### src/rtl/mod_counter_pkg.sv
// Shared constants and helpers for the mod_counter timer/event-count primitive.
package mod_counter_pkg;

  localparam logic DIR_DOWN  = 1'b0;
  localparam logic DIR_UP    = 1'b1;
  localparam logic MODE_WRAP = 1'b0;
  localparam logic MODE_SAT  = 1'b1;

  // Prescaler counter width; a single-cycle prescaler still keeps a 1-bit register.
  function automatic int calc_pw(input int prescale);
    int w;
    w = $clog2(prescale);
    return (w < 1) ? 1 : w;
  endfunction

endpackage

### src/rtl/mod_counter_prescaler.sv
// Enabled-cycle divider: tick is high on the enabled cycle that completes a PRESCALE period.
module mod_counter_prescaler
  import mod_counter_pkg::*;
#(
  parameter int PRESCALE = 1,
  parameter int PW       = calc_pw(PRESCALE)
) (
  input  logic clock,
  input  logic reset,
  input  logic en,
  input  logic restart,
  output logic tick
);

  localparam logic [PW-1:0] LAST = PW'(PRESCALE - 1);

  logic [PW-1:0] count_q;
  logic [PW-1:0] count_d;

  // With PRESCALE=1, LAST is 0 and count_q never leaves 0, so tick reduces to en.
  assign tick = en && (count_q == LAST);

  always_comb begin
    count_d = count_q;
    if (restart) begin
      count_d = '0;
    end else if (en) begin
      count_d = (count_q == LAST) ? '0 : count_q + PW'(1);
    end
  end

  always_ff @(posedge clock or posedge reset) begin
    if (reset) begin
      count_q <= '0;
    end else begin
      count_q <= count_d;
    end
  end

endmodule

### src/rtl/mod_counter.sv
// Parametrised up/down modulus counter with prescaler, load, clear, wrap/saturate,
// terminal-count pulse and sticky overflow.
module mod_counter
  import mod_counter_pkg::*;
#(
  parameter int     WIDTH    = 8,
  parameter longint MODULUS  = 256,
  parameter int     PRESCALE = 1
) (
  input  logic             clock,
  input  logic             reset,
  input  logic             en,
  input  logic             clear,
  input  logic             load,
  input  logic [WIDTH-1:0] load_value,
  input  logic             up_dn,
  input  logic             sat_mode,
  output logic [WIDTH-1:0] value,
  output logic             tc,
  output logic             ovf,
  output logic             zero
);

  localparam int PW = calc_pw(PRESCALE);
  localparam logic [WIDTH:0] MAXV = (WIDTH+1)'(MODULUS - 1);

  if (MODULUS > (longint'(1) << WIDTH) || MODULUS < 2 || PRESCALE < 1) begin : g_bad_params
    $error("mod_counter: illegal MODULUS/PRESCALE for WIDTH");
  end

  logic [WIDTH-1:0] value_q, value_d;
  logic             tc_q, tc_d;
  logic             ovf_q, ovf_d;
  logic             tick;
  logic [WIDTH:0]   cur_ext, ld_ext, next_ext;

  mod_counter_prescaler #(
    .PRESCALE(PRESCALE),
    .PW      (PW)
  ) u_prescaler (
    .clock  (clock),
    .reset  (reset),
    .en     (en),
    .restart(clear | load),
    .tick   (tick)
  );

  assign cur_ext = {1'b0, value_q};
  assign ld_ext  = {1'b0, load_value};

  always_comb begin
    next_ext = cur_ext;
    tc_d     = 1'b0;
    ovf_d    = ovf_q;
    if (clear) begin
      next_ext = '0;
      ovf_d    = 1'b0;
    end else if (load) begin
      next_ext = (ld_ext > MAXV) ? MAXV : ld_ext;
    end else if (tick) begin
      if (up_dn == DIR_UP) begin
        if (cur_ext == MAXV) begin
          tc_d  = 1'b1;
          ovf_d = 1'b1;
          if (sat_mode == MODE_WRAP) next_ext = '0;
        end else begin
          next_ext = cur_ext + (WIDTH+1)'(1);
        end
      end else begin
        // Bound in the down direction is zero; saturating holds it there.
        if (cur_ext == '0) begin
          tc_d  = 1'b1;
          ovf_d = 1'b1;
          if (sat_mode == MODE_WRAP) next_ext = MAXV;
        end else begin
          next_ext = cur_ext - (WIDTH+1)'(1);
        end
      end
    end
    value_d = next_ext[WIDTH-1:0];
  end

  always_ff @(posedge clock or posedge reset) begin
    if (reset) begin
      value_q <= '0;
      tc_q    <= 1'b0;
      ovf_q   <= 1'b0;
    end else begin
      value_q <= value_d;
      tc_q    <= tc_d;
      ovf_q   <= ovf_d;
    end
  end

  assign value = value_q;
  assign tc    = tc_q;
  assign ovf   = ovf_q;
  assign zero  = (value_q == '0);

endmodule

### config.mk
export PLATFORM = ihp-sg13g2
export DESIGN_NAME = mod_counter
export DESIGN_NICKNAME = d
export VERILOG_FILES = /design/src/rtl/mod_counter_pkg.sv /design/src/rtl/mod_counter_prescaler.sv /design/src/rtl/mod_counter.sv
export SDC_FILE = /design/constraint.sdc
export NUM_CORES = 1
export LEC_CHECK = 0
export ABC_AREA = 1
export BUFFER_PORTS_ARGS = -buffer_cell sg13g2_buf_4
export CAP_MARGIN = 20
export CORE_AREA = 20 20 83 86
export CTS_BUF_LIST = sg13g2_buf_4
export CTS_CLUSTER_DIAMETER = 50
export CTS_CLUSTER_SIZE = 7
export DETAILED_ROUTE_END_ITERATION = 10
export DIE_AREA = 0 0 103 106
export RECOVER_POWER = 100
export SYNTH_ARGS = -nofsm -noshare
export SYNTH_HDL_FRONTEND = slang
export SYNTH_SLANG_ARGS = --single-unit
### constraint.sdc
create_clock -name clock -period 1.2 [get_ports clock]
set_clock_uncertainty 0.05 [all_clocks]
set_input_delay 0.12 -clock clock [delete_from_list [all_inputs] [get_ports clock]]
set_output_delay 0.12 -clock clock [all_outputs]
set_load 0.005 [all_outputs]
==> results.txt, run 1 <==
----------------------------------------------------
[Outcome]
  Outcome ... complete, no violations

[Synth]
  Synthesized netlist net count ... 136
  YS warnings ... 1
  Fraction of synthesized cell area in xor and xnor cells ... 0
  Post-synthesis instance area ... 0.00139 mm²
  Share of the yosys chip area belonging to registers ... 0.352
  Simple logic cell fraction of the synthesized area ... 0.534
  Synthesis-stage register bit count ... 10
  Count of distinct cell types in the synthesized netlist ... 18
  Main combinational cell family by area after synthesis ... simple AND/OR/NAND/NOR gates
  Synth Area per Inst ... 11.5 µm²
  Compound-cell area share of the yosys netlist ... 0.0612
  Multiplexer fraction of the synthesized cell area ... 0
  Post-Syn Instances ... 121

[Global route]
  Global-route wire length before repair ... around 5.5 mm
  Largest net degree at the start of global routing ... 9
  Vias in the first global route ... between 900 and 1k
  Tot GR Track Use ... 0.0458
  GR Overflow Total ... 0
  Initial antenna violation count ... 0

[Floorplan]
  Die area ... ~0.011 mm²
  Count of boundary I/O pins ... 26
  Overall die height ... roughly 110 µm
  Area of the core ... roughly 0.0038 mm²
  Die boundary width ... between 100 and 150 µm
  Initial Util ... 0.369
  Row cnt ... 16
  Tapcell Cnt ... 0

[Detailed routing]
  Total wire length ... about 3.5 mm
  Number of DRC markers in iteration 0 ... 85
  Count of unresolved DRC violations after routing ... 0
  Count of TritonRoute iterations in the first routing pass ... 4
  Antenna viol nets, final ... 0
  Ratio of routed vias to standard cells ... 5.42
  Wire length per cell ... 20.6 µm
  Via count ... 926

[Clock network]
  Skew-Pair Late Insertion Delay ... 170 ps
  Num Clock Sinks ... 10
  Clock tree from TritonCTS ... done
  Master cell of the clock root buffer ... buf_4
  H-tree level count ... 1
  Total clock buffers created by CTS ... 3
  Clock slew at reported path FFs ... roughly 40 ps
  Number of buffers on the longest clock path ... 2

[Final layout]
  Inserted Diodes ... 0
  Area of all placed cells without fillers ... about 0.0020 mm²
  Share of final-layout standard cells stronger than drive strength 1 ... 0.257
  Nets ... 188
  Area growth from synthesis to final layout ... 43.6%

[Setup path]
  Library cell appearing most often on the critical path ... nand2_2
  CP max-delay cell ... dfrbpq_2
  Number of buffer and inverter instances along the worst setup path ... 1
  Crit. End Element ... flip-flop
  Kind of critical path ... flip-flop to flip-flop
  CP max stage delay ... 220 ps
  Data required, critical path ... 1210 ps
  Cell chain of the critical path ... nor2b_2 > nand4_1 > nand2_2 > nand3_1 > nand2_2 > nand2_2 > buf_4 > nand2_1 > nand2_1
  CP Data Arrival Time ... ~1200 ps
  Crit-path max FO ... 5
  Delay-heaviest family, CP ... simple AND/OR/NAND/NOR gates
  Kind of start point of the critical path ... flip-flop

[Timing]
  Post-route worst hold slack ... 49.1 ps
  Worst-case setup margin in the final layout ... 59.8 ps
  Final hold violations ... 0
  Worst Max-Slew Pin Slew ... 205 ps
  Max-fanout violation count ... 0
  Unrepaired setup endpoints after global routing ... true
  Achievable Freq ... a little under 900 MHz
  Setup-failing EPs final ... 0
  Relative slew slack ... 0.918
  Final Max Slew Viols ... 0
  Final min period ... 1140 ps
  Post-route clock period utilization ... 0.950

[Pwr]
  Pleak ... 120 nW
  Peak supply drop ... between 3000 and 4000 µV
  Pwr dens ... 467 mW/mm²

[Placed design]
  Instance area at placement ... 0.00186 mm²
  Pre-CTS setup slack ... 6.65 ps
  Placed wire-length estimate ... 2.79 mm
  Port Buffer Count ... 25
  Placer congestion estimate ... 0.496

[Min path]
  Type of the tightest min-delay check ... primary input to flip-flop

[Job]
  Number of violations of the max-capacitance limit ... 0

----------------------------------------------------
==> final cells by class <==
| cell class | count | area [µm²] |
|---|---|---|
| clock buffer | 3 | 43.5 |
| fill | 234 | 1770 |
| inverter | 12 | 65.3 |
| multi-input combinational | 98 | 836 |
| sequential | 10 | 499 |
| timing repair buffer | 48 | 557 |
==> cells in the final DEF, fill, tap and decap left out <==
master and instances:
a21o_1 1, a21oi_1 2, and2_1 1, and4_1 1, buf_1 19, buf_2 2, buf_4 26, buf_8 1
dfrbpq_1 5, dfrbpq_2 5, dlygate4sd2_1 3, inv_1 12, nand2_1 42, nand2_2 7, nand3_1 18, nand3b_1 1
nand4_1 1, nor2_1 12, nor2b_1 1, nor2b_2 1, nor3_1 2, nor3_2 2, o21ai_1 6
==> cell families after synthesis <==
| family | Yosys count |
|---|---|
| and+or+nand+nor | 89 |
| buffers and inverters | 13 |
| DFF | 10 |
| AOI/OAI and AO/OA | 9 |
==> state kept, by name (all words and copies together) (netlist names) <==
signal	flops
ovf	1
tc	1
value	8
==> where the power goes <==
part           internal, mW  total (mW)  switching [mW]
combinational         0.126       0.244           0.118
sequential            0.494       0.516          0.0220
clock                0.0920       0.175          0.0826
total                 0.712       0.934           0.222
==> cells in the mapped netlist <==
| master | number | area [µm²] |
|---|---|---|
| o21ai_1 | 6 | 54.4 |
| nor3_2 | 2 | 32.7 |
| nand4_1 | 1 | 10.9 |
| nand3b_1 | 1 | 12.7 |
| nand3_1 | 18 | 163 |
| nor2_1 | 12 | 87.1 |
| nor2b_2 | 1 | 12.7 |
| and2_1 | 1 | 9.07 |
| and4_1 | 1 | 14.5 |
| nand2_1 | 44 | 319 |
| inv_1 | 12 | 65.3 |
| nor2b_1 | 1 | 9.07 |
| a21oi_1 | 2 | 18.1 |
| nand2_2 | 5 | 54.4 |
| nor3_1 | 2 | 18.1 |
| dfrbpq_1 | 10 | 490 |
| a21o_1 | 1 | 12.7 |
| buf_2 | 1 | 9.07 |
==> per-layer routing <==
layer | track usage | routed length [µm]
Metal5 | 0 | 0
Metal4 | 0 | 86
Metal3 | 0.0704 | 1460
Metal2 | 0.120 | 1980
==> worst paths after layout <==
check,from,endpoint,slack [ps],cells past startpoint
min in group asynchronous,reset,value[4],400,2
hold / removal,clear,ovf,50,2
max in group asynchronous,reset,value[7],520,3
setup / recovery,value[2],value[3],60,9
setup reg to reg,value[2],value[3],60,9
hold reg to reg,ovf,ovf,250,2
==> metrics by stage <==
| stage | util | instances | power (mW) | TNS [ps] |
|---|---|---|---|---|
| 3_5_place_dp | 0.492 | 160 | 0.742 | 0 |
| 5_1_grt | 0.530 | 171 | 0.981 | -146 |
| 6_report | 0.530 | 171 | 0.934 | 0 |
| 2_1_floorplan | - | 121 | 0.623 | 0 |
| 3_3_place_gp | 0.492 | 160 | 0.738 | 0 |
| 4_1_cts | 0.506 | 164 | 0.919 | 0 |
==> repair_timing <==
| item | CTS | global route |
|---|---|---|
| endpoints found under the setup margin | 1 | 8 |
| setup buffers | 1 | 7 |
| pin swaps | 0 | 3 |
| hold buffers | 0 | 0 |
| resized for setup | 2 | 9 |
Note: power is estimated with default switching activity, not from simulation.
==> inputs of run 2 (changes only) <==
--- a/config.mk
+++ b/config.mk
@@ -5,7 +5,6 @@
 export SDC_FILE = /design/constraint.sdc
 export NUM_CORES = 1
 export LEC_CHECK = 0
-export ABC_AREA = 1
 export BUFFER_PORTS_ARGS = -buffer_cell sg13g2_buf_4
 export CAP_MARGIN = 20
 export CORE_AREA = 20 20 83 86
==> run 2 against run 1 <==
Net effect:
- non-clock buffer count decreased by 6
- sequential power decreased by 4%
- hold slack improved by 12 ps
- flip-flop and latch count unchanged
- largest cell class unchanged
- power decreased by 11%
==> results.txt, run 2 <==
----------------------------------------------------
[Outcome]
  Outcome ... complete, no violations

[Final layout]
  Area of all placed cells without fillers ... 0.00188 mm² (-6.3%)
  Area growth from synthesis to final layout ... 36.8%
  Most common library cell in the layout ignoring fill and taps ... buf_4
  Fin cells ... 134 (-22%)
  Inserted Diodes ... 0 (unchanged)
  Nets ... 151 (-20%)
  Flip-flop count of the largest register, all copies and words added ... 8 (unchanged)
  Commonest non-fill, non-tap cells in the layout ... 19 x buf_4, 14 x buf_1, 10 x o21ai_1, 9 x dlygate4sd2_1, 9 x dfrbpq_1
  Layout Utilization ... 0.497 (-0.0332)
  Share of final-layout standard cells stronger than drive strength 1 ... 0.231 (-0.0260)

[Detailed routing]
  WL Metal3 ... 1.41 mm (-3.0%)
  Length of routed Metal4 wiring ... 57 µm (-34%)
  Antenna viol nets, final ... 0 (unchanged)
  Metal2 wire length ... 1.91 mm (-3.8%)
  Count of TritonRoute iterations in the first routing pass ... 4 (unchanged)
  Count of unresolved DRC violations after routing ... 0 (unchanged)
  Ratio of routed vias to standard cells ... 6.17 (+14%)
  Wire length per cell ... 25.2 µm (+22%)
  Total wire length ... 3.38 mm (-4.2%)
  Number of DRC markers in iteration 0 ... 53 (-38%)
  Via count ... 827 (-11%)

[Min path]
  Type of the tightest min-delay check ... primary input to flip-flop
  Beginning of the worst hold path ... clear

[Setup path]
  Number of buffer and inverter instances along the worst setup path ... 0 (-1)
  CP max stage delay ... 290 ps (+70 ps)
  Origin of the worst setup path ... value[1]
  Crit. End Element ... flip-flop
  Launch point of the worst reg-to-reg path ... value[1]
  Data required, critical path ... 1190 ps (-20 ps)
  CP Data Arrival Time ... 1140 ps (about the same)
  Flop2flop setup slack ... 50 ps (about the same)
  Kind of start point of the critical path ... flip-flop
  Crit-path max FO ... 8 (+3)
  Cell chain of the critical path ... nor4_2 > and4_2 > nor4_1 > xnor2_1 > a21oi_1
  Delay-heaviest family, CP ... simple AND/OR/NAND/NOR gates
  Kind of critical path ... flip-flop to flip-flop
  CP max-delay cell ... and4_2

[Global route]
  Fraction of Metal3 tracks used by global routing ... 0.0645 (-0.00592)
  Global-route track usage on Metal2 ... 0.120 (+0.000460)
  Top Usage Layer GRT ... Metal2
  Vias in the first global route ... 874 (-8.9%)
  Metal4 usage ... 0.00138 (+0.00138)
  GR Overflow Total ... 0 (unchanged)
  Tot GR Track Use ... 0.0444 (-0.00135)
  Initial antenna violation count ... 0 (unchanged)
  Largest net degree at the start of global routing ... 9 (unchanged)
  Global-route wire length before repair ... 5.35 mm (-2.2%)

[Clock network]
  Number of buffers on the longest clock path ... 2 (unchanged)
  Clock slew at reported path FFs ... 40 ps (about the same)
  H-tree level count ... 1 (unchanged)
  Total clock buffers created by CTS ... 3 (unchanged)
  Master cell of the clock root buffer ... buf_4
  Num Clock Sinks ... 10 (unchanged)
  Clock tree from TritonCTS ... done
  Skew-Pair Late Insertion Delay ... 170 ps (about the same)

[Placed design]
  Port Buffer Count ... 25 (unchanged)
  Pre-CTS setup slack ... 26.5 ps (+19.9 ps)
  Placed wire-length estimate ... 2.75 mm (-1.4%)
  Cell total after placement ... 129 (-19%)
  Placer congestion estimate ... 0.517 (+4.2%)
  Instance area at placement ... 0.00177 mm² (-4.8%)

[Timing]
  Worst Max-Slew Pin Slew ... 244 ps (+39.3 ps)
  Setup-failing EPs final ... 0 (unchanged)
  Post-route clock period utilization ... 0.956 (+0.00625)
  Relative slew slack ... 0.903 (-0.0157)
  Final min period ... 1150 ps (+7.50 ps)
  Final hold violations ... 0 (unchanged)
  Worst-case setup margin in the final layout ... 52.3 ps (-7.50 ps)
  Unrepaired setup endpoints after global routing ... true
  Final Max Slew Viols ... 0 (unchanged)
  Achievable Freq ... 871 MHz (-0.65%)
  Max-fanout violation count ... 0 (unchanged)

[Floorplan]
  Overall die height ... 106 µm (unchanged)
  Area of the core ... 0.00377 mm² (unchanged)
  Row cnt ... 16 (unchanged)
  Tapcell Cnt ... 0 (unchanged)
  Count of boundary I/O pins ... 26 (unchanged)
  Die boundary width ... 103 µm (unchanged)
  Initial Util ... 0.363 (-0.00577)
  Die area ... 0.0109 mm² (unchanged)

[Synth]
  Post-synthesis instance area ... 0.00137 mm² (-1.6%)
  Most frequent cells after synthesis ... 10 x dfrbpq_1, 10 x o21ai_1, 8 x nor2_1, 7 x a21oi_1
  Post-synth top area cell ... dfrbpq_1
  Dominant synthesized flop cell ... dfrbpq_1
  YS warnings ... 1 (unchanged)
  Yosys top cell area share ... 0.357 (+0.00563)
  Synthesis-stage register bit count ... 10 (unchanged)
  Count of distinct cell types in the synthesized netlist ... 24 (+6)
  Share of the yosys chip area belonging to registers ... 0.357 (+0.00563)
  Most area-consuming cells after synthesis ... dfrbpq_1 36%, o21ai_1 6.6%, xnor2_1 6.4%
  Post-Syn Instances ... 93 (-23%)
  Synthesized netlist net count ... 108 (-21%)
  Synth Area per Inst ... 14.7 µm² (+28%)

[Pwr]
  Pwr dens ... 445 mW/mm² (-4.8%)
  Peak supply drop ... 3170 µV (-10%)
  Pleak ... 128 nW (+6.4%)

[Job]
  Number of violations of the max-capacitance limit ... 0 (unchanged)

----------------------------------------------------
-- run 2: cell count changes after synthesis, moves of 5 or more --
cell	change
nand2_2	-5
nor4_1	+6
xnor2_1	+6
inv_1	-7
nand2_1	-41
nand3_1	-13
a21oi_1	+5
a22oi_1	+5
-- run 2: logic make-up (layout without fill, tap and decap cells) --
kind of cell | count (synthesis) | count (layout) | share of synthesized area
AOI/OAI and AO/OA | 25 | 25 | 0.180
xor gates and xnor gates | 7 | 7 | 0.0741
buffers and inverters | 9 | 50 | 0.0767
DFF | 10 | 10 | 0.357
and+or+nand+nor | 42 | 42 | 0.312
-- run 2: what timing repair did --
action / CTS / global route
gates resized for setup: 0 / 6
hold endpoints to repair: 0 / 0
endpoints found under the setup margin: 0 / 9
hold buffers: 0 / 0
setup buffers: 0 / 2
-- run 2: area by class of cell --
type,count,area [µm²]
fillers,229,1900
multi-input cells,74,807
inverters,5,27.2
clock buffers,3,43.5
repair buffers,42,506
flip-flops and latches,10,492
-- run 2: report_power, final --
| group | switching, mW | total (mW) | internal, mW |
|---|---|---|---|
| Sequential | 0.0194 | 0.496 | 0.477 |
| Clock | 0.0703 | 0.162 | 0.0916 |
| Combinational | 0.0848 | 0.176 | 0.0911 |
| Total | 0.174 | 0.834 | 0.660 |
-- run 2: worst paths after layout --
kind	to	cells after the start
max	value[5]	5
min	tc	2
max reg2reg	value[5]	5
min reg2reg	ovf	1
max in group asynchronous	value[4]	3
min in group asynchronous	ovf	2
-- run 2: metal layers --
layer,vias to the layer above,share of wire
Metal4,0,0.017
Metal1,436,-
Metal5,-,0
Metal2,372,0.57
Metal3,19,0.42
-- run 2: through the flow --
step,total power [mW],hold WS (ps),TNS [ps]
final,0.834,61.0,0
after global routing,0.872,60.3,-44.4
after CTS,0.839,54.3,0
after detailed placement,0.676,232,0
after global placement,0.673,230,0
after floorplan,0.588,132,0
==> inputs of run 3 (changes only) <==
--- a/config.mk
+++ b/config.mk
@@ -5,6 +5,7 @@
 export SDC_FILE = /design/constraint.sdc
 export NUM_CORES = 1
 export LEC_CHECK = 0
+export ABC_AREA = 1
 export BUFFER_PORTS_ARGS = -buffer_cell sg13g2_buf_4
 export CAP_MARGIN = 20
 export CORE_AREA = 20 20 83 86
@@ -13,7 +14,7 @@
 export CTS_CLUSTER_SIZE = 7
 export DETAILED_ROUTE_END_ITERATION = 10
 export DIE_AREA = 0 0 103 106
-export RECOVER_POWER = 100
+export RECOVER_POWER = 25
 export SYNTH_ARGS = -nofsm -noshare
 export SYNTH_HDL_FRONTEND = slang
 export SYNTH_SLANG_ARGS = --single-unit
==> run 3 against run 2 <==
Net effect:
- routed wire length increased by 4.2%
- global-route usage is 0.13 points higher
- cell area up 6.7%
- register-to-register slack barely moved
- fmax grew 0.65%
- critical path depth is 4 higher
- die area stayed put
- utilization rose by 3.3 points
- combinational power is 39% higher
- critical endpoint is now value[3]
- largest cell class unchanged
==> results.txt, run 3 (same netlist as run 1, synthesis figures left out) <==
----------------------------------------------------
[Detailed routing]
  Wire length per cell ... 20.6 µm (-18%)
  Ratio of routed vias to standard cells ... 5.42 (-12%)
  Via count ... 926 (+12%)
  Total wire length ... 3.52 mm (+4.2%)
  Antenna viol nets, final ... 0 (unchanged)
  Length of routed Metal4 wiring ... 86 µm (+51%)
  WL Metal3 ... 1.46 mm (+3.3%)
  Metal2 wire length ... 1.98 mm (+3.5%)
  Count of unresolved DRC violations after routing ... 0 (unchanged)
  Count of TritonRoute iterations in the first routing pass ... 4 (unchanged)
  Number of DRC markers in iteration 0 ... 85 (+60%)
  Top layer used by detailed routing ... Metal4

[Floorplan]
  Row cnt ... 16 (unchanged)
  Tapcell Cnt ... 0 (unchanged)
  Die boundary width ... 103 µm (unchanged)
  Count of boundary I/O pins ... 26 (unchanged)
  Die area ... 0.0109 mm² (unchanged)
  Overall die height ... 106 µm (unchanged)
  Initial Util ... 0.369 (+0.00577)
  Area of the core ... 0.00377 mm² (unchanged)

[Min path]
  Beginning of the worst hold path ... clear
  Type of the tightest min-delay check ... primary input to flip-flop
  Worst hold stages ... 2 (unchanged)

[Pwr]
  Portion of total power attributed to sequential cells ... 0.552 (-0.043)
  Final total power ... 935 µW (+12%)
  Pwr dens ... 467 mW/mm² (+5.1%)
  Int Pwr ... 712 µW (+8.0%)
  Share of total power consumed by net switching ... 0.238 (+0.0290)
  Clk pwr share ... 0.187 (-0.007)
  Pleak ... 121 nW (-5.7%)
  Peak supply drop ... 3520 µV (+11%)
  Comb pwr share ... 0.261 (+0.050)
  Psw ... 223 µW (+28%)

[Clock network]
  Num Clock Sinks ... 10 (unchanged)
  Skew-Pair Late Insertion Delay ... 170 ps (about the same)
  Number of buffers on the longest clock path ... 2 (unchanged)
  Clock tree from TritonCTS ... done
  H-tree level count ... 1 (unchanged)
  Clock slew at reported path FFs ... 40 ps (about the same)
  Total clock buffers created by CTS ... 3 (unchanged)
  Master cell of the clock root buffer ... buf_4

[Outcome]
  Outcome ... complete, no violations

[Final layout]
  Inserted Diodes ... 0 (unchanged)
  Nets ... 188 (+25%)
  Number of fillers in the final layout ... 234 (+2.2%)
  Area growth from synthesis to final layout ... 43.6%
  Flip-flop count of the largest register, all copies and words added ... 8 (unchanged)
  Commonest non-fill, non-tap cells in the layout ... 42 x nand2_1, 28 x buf_4, 19 x buf_1, 18 x nand3_1
  Most common library cell in the layout ignoring fill and taps ... nand2_1
  Area of all placed cells without fillers ... 0.00200 mm² (+6.7%)
  Share of final-layout standard cells stronger than drive strength 1 ... 0.269 (+0.0377)

[Timing]
  Worst Max-Slew Pin Slew ... 205 ps (-39.3 ps)
  Achievable Freq ... 877 MHz (+0.65%)
  Post-route clock period utilization ... 0.950 (-0.00620)
  Final hold violations ... 0 (unchanged)
  Unrepaired setup endpoints after global routing ... true
  Relative slew slack ... 0.918 (+0.0157)
  Setup-failing EPs final ... 0 (unchanged)
  Final Max Slew Viols ... 0 (unchanged)
  Final min period ... 1140 ps (-7.44 ps)
  Max-fanout violation count ... 0 (unchanged)

[Setup path]
  Data required, critical path ... 1210 ps (+20 ps)
  Launch point of the worst reg-to-reg path ... value[2]
  Kind of start point of the critical path ... flip-flop
  Kind of critical path ... flip-flop to flip-flop
  CP Data Arrival Time ... 1150 ps (about the same)
  Origin of the worst setup path ... value[2]
  Crit. End Element ... flip-flop
  Reg2reg path depth ... 9 (+4)
  Crit-path max FO ... 5 (-3)

[Job]
  Number of violations of the max-capacitance limit ... 0 (unchanged)

[Placed design]
  Placer congestion estimate ... 0.496 (-4.0%)
  Instance area at placement ... 0.00186 mm² (+5.0%)
  Port Buffer Count ... 25 (unchanged)
  Placed wire-length estimate ... 2.79 mm (+1.4%)

[Global route]
  Global-route wire length before repair ... 5.47 mm (+2.3%)
  GR Overflow Total ... 0 (unchanged)
  Vias in the first global route ... 959 (+9.7%)
  Initial antenna violation count ... 0 (unchanged)
  Largest net degree at the start of global routing ... 9 (unchanged)
  Tot GR Track Use ... 0.0458 (+0.00135)

----------------------------------------------------
## run 3: routing by layer
layer	vias to the layer above	GRT usage
Metal1	505	-
Metal2	410	0.120
Metal3	11	0.0704
Metal4	0	0
Metal5	-	0
## run 3: final cells by class
cell class                 count  area (µm²)  area share
clock buffer                   3        43.5      0.0218
inverter                      12        65.3      0.0326
multi-input combinational     98         836       0.418
sequential                    10         499       0.249
timing repair buffer          48         557       0.278
## run 3: what timing repair did
| action | 4_1_cts | 5_1_grt |
|---|---|---|
| pin swaps | 0 | 3 |
| setup buffers | 1 | 7 |
| hold buffers | 0 | 0 |
| setup endpoints to repair | 1 | 8 |
| resized for setup | 2 | 9 |
## run 3: power groups by stage
stage / combinational (mW) / clock [mW] / sequential, mW
6_report: 0.244 / 0.175 / 0.516
2_1_floorplan: 0.105 / 0 / 0.518
3_5_place_dp: 0.224 / 0 / 0.518
3_3_place_gp: 0.221 / 0 / 0.517
5_1_grt: 0.272 / 0.191 / 0.519
4_1_cts: 0.225 / 0.179 / 0.514
## run 3: path summary, 6_finish.rpt
check,end,slack [ps]
max,value[3],60
min,ovf,50
min in group asynchronous,value[4],400
max in group asynchronous,value[7],520
min reg2reg,ovf,250
max reg2reg,value[3],60
## run 3: worst max-delay path, stage by stage (launching register included)
cell	delay, ps
dfrbpq_2	220
nor2b_2	120
nand4_1	160
nand2_2	60
nand3_1	90
nand2_2	70
nand2_2	60
buf_4	100
nand2_1	40
nand2_1	50
## run 3: per-stage QoR
stage | setup slack, ps | instances | hold slack [ps] | utilization | setup TNS, ps
after floorplan | 88.8 | 121 | 144 | - | 0
after global placement | 75.7 | 160 | 225 | 0.492 | 0
after detailed placement | 6.65 | 160 | 230 | 0.492 | 0
after CTS | 14.3 | 164 | 48.6 | 0.506 | 0
after global routing | -35.5 | 171 | 52.7 | 0.530 | -146
final | 59.8 | 171 | 49.1 | 0.530 | 0
